<file path="config.mk">
export PLATFORM = ihp-sg13g2
export DESIGN_NAME = ps_cmpt_encoder
export DESIGN_NICKNAME = d
export VERILOG_FILES = /design/src/rtl/ps_cmpt_encoder.sv
export SDC_FILE = /design/constraint.sdc
export NUM_CORES = 1
export LEC_CHECK = 0
export ABC_AREA = 1
export BUFFER_PORTS_ARGS = -buffer_cell sg13g2_buf_4
export CORE_UTILIZATION = 40
export CTS_CLUSTER_SIZE = 5
export DETAILED_ROUTE_END_ITERATION = 16
export PLACE_DENSITY = 0.61
export SLEW_MARGIN = 20
export SYNTH_ARGS = -nofsm -noshare
export SYNTH_HDL_FRONTEND = slang
export SYNTH_SLANG_ARGS = --single-unit
</file>
<file path="constraint.sdc">
create_clock -name clk -period 1.2 [get_ports clk]
set_clock_uncertainty 0.1 [all_clocks]
set_input_delay 0.18 -clock clk [delete_from_list [all_inputs] [get_ports clk]]
set_output_delay 0.18 -clock clk [all_outputs]
set_load 0.02 [all_outputs]
</file>
<file path="src/rtl/ps_cmpt_encoder.sv">
// Compute-instruction encoder: packs ALU/MUL/SHF descriptors into the
// 21-bit compute field plus float bit and queues them in a small FIFO.
module ps_cmpt_encoder #(
  parameter int DEPTH = 4
) (
  input  logic        clk,
  input  logic        rst,
  input  logic        enc_vld,
  output logic        enc_rdy,
  input  logic [1:0]  enc_unit,
  input  logic        enc_float,
  input  logic [1:0]  enc_cls,
  input  logic [2:0]  alu_sc1,
  input  logic [1:0]  alu_sc2,
  input  logic        mul_otreg,
  input  logic [3:0]  mul_dtsts,
  input  logic [1:0]  mul_sc,
  input  logic [3:0]  enc_rn,
  input  logic [3:0]  enc_rx,
  input  logic [3:0]  enc_ry,
  output logic        inst_vld,
  input  logic        inst_rdy,
  output logic [20:0] inst_cmpt,
  output logic        inst_float,
  output logic [7:0]  enc_cnt,
  output logic        err_ill,
  input  logic        err_clr
);

  localparam int AW = (DEPTH > 1) ? $clog2(DEPTH) : 1;
  localparam int CW = AW + 1;

  logic [AW-1:0] wr_ptr_q, wr_ptr_d;
  logic [AW-1:0] rd_ptr_q, rd_ptr_d;
  logic [CW-1:0] count_q, count_d;
  logic [7:0]    cnt_q, cnt_d;
  logic          err_q, err_d;
  logic [21:0]   mem_q [DEPTH];

  logic [20:0] cmpt;
  logic        accept, legal, push, pop;

  assign enc_rdy = (count_q < CW'(DEPTH)) & ~rst;
  assign accept  = enc_vld & enc_rdy;
  assign legal   = (enc_unit != 2'b11);
  assign push    = accept & legal;
  assign inst_vld = (count_q != '0);
  assign pop     = inst_vld & inst_rdy;

  always_comb begin
    cmpt = '0;
    case (enc_unit)
      2'b00: begin
        cmpt[20:19] = 2'b00;
        cmpt[18:17] = enc_cls;
        cmpt[16]    = alu_sc2[1];
        cmpt[15:13] = alu_sc1;
        cmpt[12]    = alu_sc2[0];
        cmpt[11:8]  = enc_rn;
        cmpt[7:4]   = enc_rx;
        cmpt[3:0]   = alu_sc2[1] ? 4'd0 : enc_ry;
      end
      2'b01: begin
        cmpt[20:19] = 2'b01;
        cmpt[18:17] = enc_cls;
        cmpt[16]    = mul_otreg;
        cmpt[15:12] = mul_dtsts;
        cmpt[11:8]  = mul_otreg ? 4'd0 : enc_rn;
        // rx survives for multiply classes or an MRF-targeting op other than sc=11
        if ((enc_cls != 2'b00) || (mul_otreg && (mul_sc != 2'b11)))
          cmpt[7:4] = enc_rx;
        cmpt[3:0]   = (enc_cls != 2'b00) ? enc_ry : {2'b00, mul_sc};
      end
      2'b10: begin
        cmpt[20:19] = 2'b10;
        cmpt[16:15] = enc_cls;
        cmpt[11:8]  = enc_rn;
        cmpt[7:4]   = enc_rx;
        cmpt[3:0]   = enc_cls[1] ? 4'd0 : enc_ry;
      end
      default: cmpt = '0;
    endcase
  end

  always_comb begin
    wr_ptr_d = wr_ptr_q;
    rd_ptr_d = rd_ptr_q;
    count_d  = count_q;
    cnt_d    = cnt_q;
    err_d    = err_q;
    if (push) begin
      wr_ptr_d = wr_ptr_q + AW'(1);
      cnt_d    = cnt_q + 8'd1;
    end
    if (pop)
      rd_ptr_d = rd_ptr_q + AW'(1);
    case ({push, pop})
      2'b10:   count_d = count_q + CW'(1);
      2'b01:   count_d = count_q - CW'(1);
      default: count_d = count_q;
    endcase
    if (accept && !legal)
      err_d = 1'b1;
    else if (err_clr)
      err_d = 1'b0;
  end

  always_ff @(posedge clk or posedge rst) begin
    if (rst) begin
      wr_ptr_q <= '0;
      rd_ptr_q <= '0;
      count_q  <= '0;
      cnt_q    <= '0;
      err_q    <= 1'b0;
    end else begin
      wr_ptr_q <= wr_ptr_d;
      rd_ptr_q <= rd_ptr_d;
      count_q  <= count_d;
      cnt_q    <= cnt_d;
      err_q    <= err_d;
    end
  end

  // Storage needs no reset: the head is masked by inst_vld
  always_ff @(posedge clk) begin
    if (push)
      mem_q[wr_ptr_q] <= {enc_float, cmpt};
  end

  assign inst_cmpt  = inst_vld ? mem_q[rd_ptr_q][20:0] : 21'd0;
  assign inst_float = inst_vld ? mem_q[rd_ptr_q][21] : 1'b0;
  assign enc_cnt    = cnt_q;
  assign err_ill    = err_q;

endmodule

</file>
# After elaboration in Yosys (flattened, before gate mapping)
# Memories as Yosys holds them, arrays and structs flattened.
# Cells that the tools add are included.
# word_totals
out_inout_bits,33
ramBits,88
regBits,16
n_memories,1
romBits,0
latchBits,0
# mem_list
name,depth,word_bits,read_ports,rd_clocked_by_memory_dff,wr,line,rtl
mem_q,4,22,1,0,1,38,logic [21:0] mem_q [DEPTH];
# op_classes
bitwise,5
order_cmp,1
n_div,0
reduce_logical,10
eq_ne,6
add_sub_neg,5
multipliers,0
mux,17
shift,0
# ops
op,n
$pmux W12 S3,1
$mux W21,1
$mux W4,5
$pmux W3 S2,2
$add A8 B1 Y8 const B,1
$pmux W2 S3,1
$reduce_bool A2 Y1,3
$mux W1,5
$add A2 B1 Y2 const B,2
$and A1 B1 Y1,4
$eq A2 B1 Y1 const B,2
$eq A2 B2 Y1 const B,2
$ne A2 B2 Y1 const B,2
$pmux W2 S2,1
$add A3 B1 Y3 const B,1
$lt A3 B3 Y1 const B,1
$reduce_bool A3 Y1,1
$sub A3 B1 Y3 const B,1
$logic_and A1 B1 Y1,2
$logic_not A2 Y1,1
$mux W2,1
$reduce_or A2 Y1,1
$logic_not A1 Y1,1
$logic_or A1 B1 Y1,1
$not A1 Y1,1

# Logic depth before layout (Yosys ltp)
# Gate-level depths: netlist (run 1).
# depth
ltp_word,6
depth_mapped,8
mapped_depth_nobuf,8

# Worst setup path after synthesis (run 1)
# OpenSTA, ideal clock, no wires.
# synth_path
path_type,register to register
from,register count_q[2]
to,memory mem_q[3][0]
t_arrival_ns,0.839
setup_ns,0.119
path_buffers,1
path_stages_with_launch,8
setup_slack_ns,0.142
synth_period_minus_slack_ns,1.058
t_required_ns,0.981
cell_sequence,dfrbpq_1 > nor3_2 > nand2_2 > nor3_2 > buf_8 > inv_4 > nand2_2 > nand2_1
# synth_via
elab_chain_cells,6
# synth_lines
element,line,rtl
"start, declared",35,"logic [CW-1:0] count_q, count_d;"
"start signal, assigned",118,count_q <= count_d;
$lt A3 B3 Y1,43,assign enc_rdy = (count_q < CW'(DEPTH)) & ~rst;
$and A1 B1 Y1,43,
$and A1 B1 Y1,44,assign accept = enc_vld & enc_rdy;
$and A1 B1 Y1,46,assign push = accept & legal;
$mux W1,126,if (push)
$mux W1 (not written as such),127,"mem_q[wr_ptr_q] <= {enc_float, cmpt};"
"end, declared",38,
# Every way passes these cells.

# Final worst setup path (run 1)
# layout_path
from,register rd_ptr_q[0]
to,output port inst_cmpt[3]
# layout_via
elab_chain_cells,2
# layout_lines
element,line,rtl
"start, declared",34,"logic [AW-1:0] rd_ptr_q, rd_ptr_d;"
"start signal, assigned",117,rd_ptr_q <= rd_ptr_d;
$mem_v2 Z4 W22,n/a,
$mux W21,130,assign inst_cmpt = inst_vld ? mem_q[rd_ptr_q][20:0] : 21'd0;
"end, declared",23,"output logic [20:0] inst_cmpt,"
# Every way passes these cells.

==> results of run 1 <==
## worst min-delay path: stages
cell and delay, ns:
buf_4 0.06, nand2_1 0.09, xnor2_1 0.08
## what timing repair did
action | 4_1_cts | 5_1_grt
setup buffers | 17 | 13
gates resized for setup | 85 | 120
hold buffers | 3 | 0
hold endpoints to repair | 5 | 0
endpoints found under the setup margin | 24 | 90
pin swaps | 25 | 26
## layer usage
layer,up-vias,track usage,wire [µm]
Metal1,2531,-,-
Metal2,2108,0.188,11600
Metal3,86,0.119,8900
Metal4,2,0.000123,355
Metal5,-,0,3
## final cells by class
cell class,count,area (µm²)
Clock buffer,17,749
Clock inverter,8,43.5
Fill cell,1200,9060
Inverter,89,508
Multi-Input combinational cell,402,3960
Sequential cell,104,5100
Tie cell,88,639
Timing Repair Buffer,183,3370
## worst paths after layout
kind / startpoint / end / depth (start not counted)
worst max-delay path: rd_ptr_q[0] / inst_cmpt[3] / 7
worst min-delay path: inst_rdy / rd_ptr_q[0] / 3
worst max register to register: count_q[2] / mem_q[1][15] / 8
worst min register to register: mem_q[3][1] / mem_q[3][1] / 2
max in group asynchronous: rst / err_ill / 4
min in group asynchronous: rst / wr_ptr_q[1] / 3
## kinds of logic after synthesis
group                  after synthesis  share of synthesized area
flip-flops                         104                      0.528
AO/OA/AOI/OAI                      185                      0.178
other                                1                   0.000751
AND/OR/NAND/NOR                    206                      0.171
XOR/XNOR                            11                     0.0165
buffers and inverters              126                      0.106
## stage by stage
| step | setup WS [ns] | std cells | utilization | power, W | hold WS (ns) |
|---|---|---|---|---|---|
| 5_1_grt | -0.253 | 891 | 0.613 | 0.0186 | 0.0398 |
| 2_1_floorplan | 0.142 | 720 | - | 0.0101 | 0.154 |
| 6_report | -0.191 | 891 | 0.613 | 0.0177 | 0.0500 |
| 3_5_place_dp | -0.0757 | 838 | 0.508 | 0.0126 | 0.184 |
| 4_1_cts | -0.183 | 883 | 0.575 | 0.0171 | 0.0352 |
| 3_3_place_gp | -0.0354 | 838 | 0.508 | 0.0125 | 0.181 |
## Yosys cell counts (all sizes together)
| library cell | instances | area (µm²) |
|---|---|---|
| xor2 | 3 | 43.5 |
| a21oi | 89 | 846 |
| dfrbpq | 104 | 5090 |
| nand3 | 16 | 145 |
| nand4 | 1 | 10.9 |
| nor3 | 6 | 98.0 |
| buf | 37 | 530 |
| nand2b | 18 | 163 |
| nand2 | 116 | 856 |
| tiehi | 1 | 7.26 |
| a21o | 1 | 12.7 |
| nor2b | 6 | 54.4 |
| o21ai | 95 | 862 |
| xnor2 | 8 | 116 |
| nor2 | 43 | 327 |
| inv | 89 | 492 |
## where the power goes
part / internal (W) / switching (W)
logic: 0.00391 / 0.00341
clock network: 0.00201 / 0.00101
registers: 0.00685 / 0.000540
total: 0.0128 / 0.00496
## registers in the layout, summed over array words and instances, names as in the netlist
register,count
wr_ptr_q,2
err_ill,1
mem_q,88
count_q,3
rd_ptr_q,2
enc_cnt,8
==> results by group, run 1 <==
Pwr
  – P per Cell Area: 1230 nW/µm²
  – VDD IR max: 17.7 mV
  – Leakage: 705 nW

Logic synthesis
  – Synthesized area per cell: 15.3 µm²
  – Post-synthesis cell type count: 23
  – #FFs+latches synth: 104
  – Post-Synthesis Cells: 633
  – Synth warn: 1
  – Post-synthesis sequential area ratio: 0.528
  – Post-Syn Area: 9660 µm²

Worst setup path
  – CP Max Fanout: 8
  – Family with the most delay on the worst path: buffers and inverters
  – Crit-path max cell delay: 0.21 ns
  – Critical Path AT: 1.11 ns
  – Crit-path cells: inv_4 > buf_8 > buf_8 > a21oi_1 > o21ai_1 > a21oi_2 > buf_8
  – Setup crit end kind: output pin
  – Worst path required time: 0.92 ns
  – Critical path's slowest cell: dfrbpq_2
  – CP Launch Type: register
  – Reg-to-reg slack, setup: -0.02 ns
  – CP Buf/Inv Count: 4
  – Worst path most repeated cell: buf_8
  – Crit Path Class: reg -> out

Placement
  – Dpl cell area: 11,900 µm²
  – Placer congestion estimate: 0.517
  – Final HPWL DP: 15.2 mm
  – Port buffer count: 66

Drt
  – DRC: 0
  – Total routed wirelength: 20.8 mm
  – DRT Pass-1 Iters: 4
  – Post-route antenna net violation count: 0
  – Vias/cell: 5.31
  – Initial DRC count: 281
  – Vias after detailed routing: 4,727
  – Routed len/inst: 23.4 µm

Worst hold path
  – HP Class: in -> reg

STA
  – RSZ-0062 raised after global routing: true
  – Setup TNS: -3.31 ns
  – Max Slew Vio Count: 0
  – Final period util: 1.16
  – Crit path time final: 1.39 ns
  – Worst-Margin Slew: 0.336 ns
  – Max transition margin: 0.866
  – Fmax achieved: 719 MHz
  – Setup Viol. Count Final: 26
  – Final Hold Viols: 0
  – Fin worst setup slack: -0.191 ns
  – Max-fanout violation count: 1

Finish
  – Final net count: 919
  – Share of post-route cells with drive strength above 1: 0.334
  – Commonest non-fill, non-tap cell in the layout: dfrbpq_1
  – Commonest cells after routing, fill and taps aside: 99 x dfrbpq_1, 95 x o21ai_1, 90 x inv_1
  – Diode count: 0
  – Design Area, Final: 14,400 µm²
  – Area Growth Syn to Fin: 48.9%

GRT
  – Total grt overflow: 0
  – Initial antenna violation count: 0
  – First-pass GRT wire length: 31.4 mm
  – Largest net degree at the start of global routing: 17
  – GRT Util Overall: 0.0752
  – Vias in the first global route: 4,791

Run status
  – Failing checks: max-fanout violations, negative setup slack
  – Status: finished, violations left

Job
  – MaxCap Viol Count: 0

Die
  – Starting density of the core: 0.412
  – # rows: 40
  – Boundary pin count: 67
  – Die Span X: 190 µm
  – Core ar.: 23,400 µm²
  – Tapcells: 0
  – Die area: 36,200 µm²
  – Die height: 190 µm

CTS
  – Clk Tree Root Cell: buf_8
  – H-tree depth reported by CTS: 4
  – CTS tree: built
  – Clock latency on the worst-skew pair: 0.29 ns
  – CTS clk-pin slew, worst paths: 0.03 ns
  – Sink Count: 104
  – CTS Buf Count: 17
  – Clock Path Buffers: 2
Note: power is estimated with default switching activity, not from simulation.
==> run 2, diff against run 1 <==
HOLD_SLACK_MARGIN = 0.08   (was default)
==> results by group, run 2 (synthesized netlist as in run 1, its figures left out) <==
Run status
  – Status: finished, violations left
  – Failing checks: max-fanout violations, negative setup slack

Drt
  – DRC: 0
  – Post-route antenna net violation count: 0
  – Total routed wirelength: 20.9 mm
  – Vias/cell: 5.26
  – DRT Pass-1 Iters: 4
  – Vias after detailed routing: 4,757
  – Initial DRC count: 277
  – Routed len/inst: 23.1 µm

Pwr
  – Leakage: 698 nW
  – VDD IR max: 21.9 mV
  – P per Cell Area: 1220 nW/µm²

Die
  – Boundary pin count: 67
  – Tapcells: 0
  – Core ar.: 23,400 µm²
  – Die area: 36,200 µm²
  – Die height: 190 µm
  – Starting density of the core: 0.412
  – Die Span X: 190 µm
  – # rows: 40

GRT
  – Initial antenna violation count: 0
  – Vias in the first global route: 4,831
  – GRT Util Overall: 0.0754
  – First-pass GRT wire length: 31.5 mm
  – Largest net degree at the start of global routing: 17
  – Total grt overflow: 0

Worst setup path
  – Worst path required time: 0.92 ns
  – Setup crit end kind: output pin
  – CP Max Fanout: 8
  – CP Launch Type: register
  – Critical Path AT: 1.12 ns
  – Crit Path Class: reg -> out

Finish
  – Share of post-route cells with drive strength above 1: 0.330
  – Diode count: 0
  – Register with the most flip-flops: mem_q
  – Commonest cells after routing, fill and taps aside: 99 x dfrbpq_1, 95 x o21ai_1, 91 x inv_1
  – Fillers: 1,176
  – Commonest non-fill, non-tap cell in the layout: dfrbpq_1
  – Final net count: 932
  – Final std cells w/o fill: 904
  – Finished Core Util: 0.622
  – Area Growth Syn to Fin: 51.0%
  – Largest register FFs: 88

CTS
  – Clk Tree Root Cell: buf_8
  – CTS clk-pin slew, worst paths: 0.03 ns
  – Sink Count: 104
  – CTS Buf Count: 17
  – H-tree depth reported by CTS: 4
  – Clock Path Buffers: 2
  – Clock latency on the worst-skew pair: 0.29 ns
  – CTS tree: built

STA
  – Fin worst setup slack: -0.197 ns
  – RSZ-0062 raised after global routing: true
  – Max transition margin: 0.867
  – Final period util: 1.16
  – Final Hold Viols: 0
  – Crit path time final: 1.40 ns
  – Setup Viol. Count Final: 23
  – Max-fanout violation count: 1
  – Hold_ws: 0.114 ns
  – Fmax achieved: 716 MHz
  – Max Slew Vio Count: 0
  – Setup TNS: -3.35 ns
  – Worst-Margin Slew: 0.333 ns

Worst hold path
  – HP Class: in -> reg

Placement
  – Setup WS pre-CTS: -0.0757 ns
  – Dpl cells: 838
  – Port buffer count: 66
  – Final HPWL DP: 15.2 mm
  – Placer congestion estimate: 0.517

Job
  – MaxCap Viol Count: 0
## run 2: cell types whose count changed in the layout (fill, tap and decap cells not counted)
cell,change
nand2_1,-1
dlygate4sd3_1,+12
inv_2,-1
nor2b_2,+1
a21oi_2,-1
buf_1,+1
nand2_2,+1
a21oi_1,+1
nor2b_1,-1
inv_1,+1
## run 2: cell type report
cell class	instances	area, µm²	share of cell area
Clock buffer	17	749	0.0514
Clock inverter	8	43.5	0.00299
Inverter	89	506	0.0347
Multi-Input combinational cell	402	3970	0.272
Sequential cell	104	5100	0.350
Tie cell	88	639	0.0438
Timing Repair Buffer	196	3570	0.245
## run 2: metrics by stage
stage	power [W]	instance area, µm²
after floorplan	0.0101	10300
after global placement	0.0125	11900
after detailed placement	0.0126	11900
after CTS	0.0171	13700
after global routing	0.0186	14600
final	0.0178	14600
## run 2: repair_timing
action	4_1_cts	5_1_grt
pin swaps	25	24
resized for setup	85	120
setup endpoints to repair	24	90
hold endpoints to repair	51	0
hold buffers	15	0
setup buffers	17	13
## run 2: worst paths after layout
path,start,end,slack (ns),depth (start not counted)
setup / recovery,rd_ptr_q[0],inst_cmpt[5],-0.20,7
min in group asynchronous,rst,wr_ptr_q[1],0.16,3
setup reg to reg,count_q[2],mem_q[1][15],0,8
hold reg to reg,mem_q[3][1],mem_q[3][1],0.19,2
max in group asynchronous,rst,err_ill,0.62,4
hold / removal,enc_unit[1],mem_q[0][18],0.11,4
## run 2: power by group
| part | switching (W) | internal [W] | total (W) |
|---|---|---|---|
| Sequential | 0.000538 | 0.00685 | 0.00739 |
| Combinational | 0.00342 | 0.00393 | 0.00735 |
| Clock | 0.00101 | 0.00201 | 0.00303 |
| Total | 0.00497 | 0.0128 | 0.0178 |
## run 2: worst max-delay path: stages (launching register included)
cell and delay [ns]:
dfrbpq_2 0.21, inv_4 0.06, buf_8 0.10, buf_8 0.08, nand2b_1 0.05, nand3_1 0.09
a21oi_1 0.11, buf_4 0.13
## run 2: per-layer routing
| metal | vias up | GRT usage | routed length [µm] | share of wire |
|---|---|---|---|---|
| Metal5 | - | 0 | 13 | 0.00062 |
| Metal4 | 2 | 0.000123 | 424 | 0.020 |
| Metal3 | 83 | 0.119 | 8900 | 0.43 |
| Metal2 | 2116 | 0.190 | 11500 | 0.55 |
| Metal1 | 2556 | - | - | - |
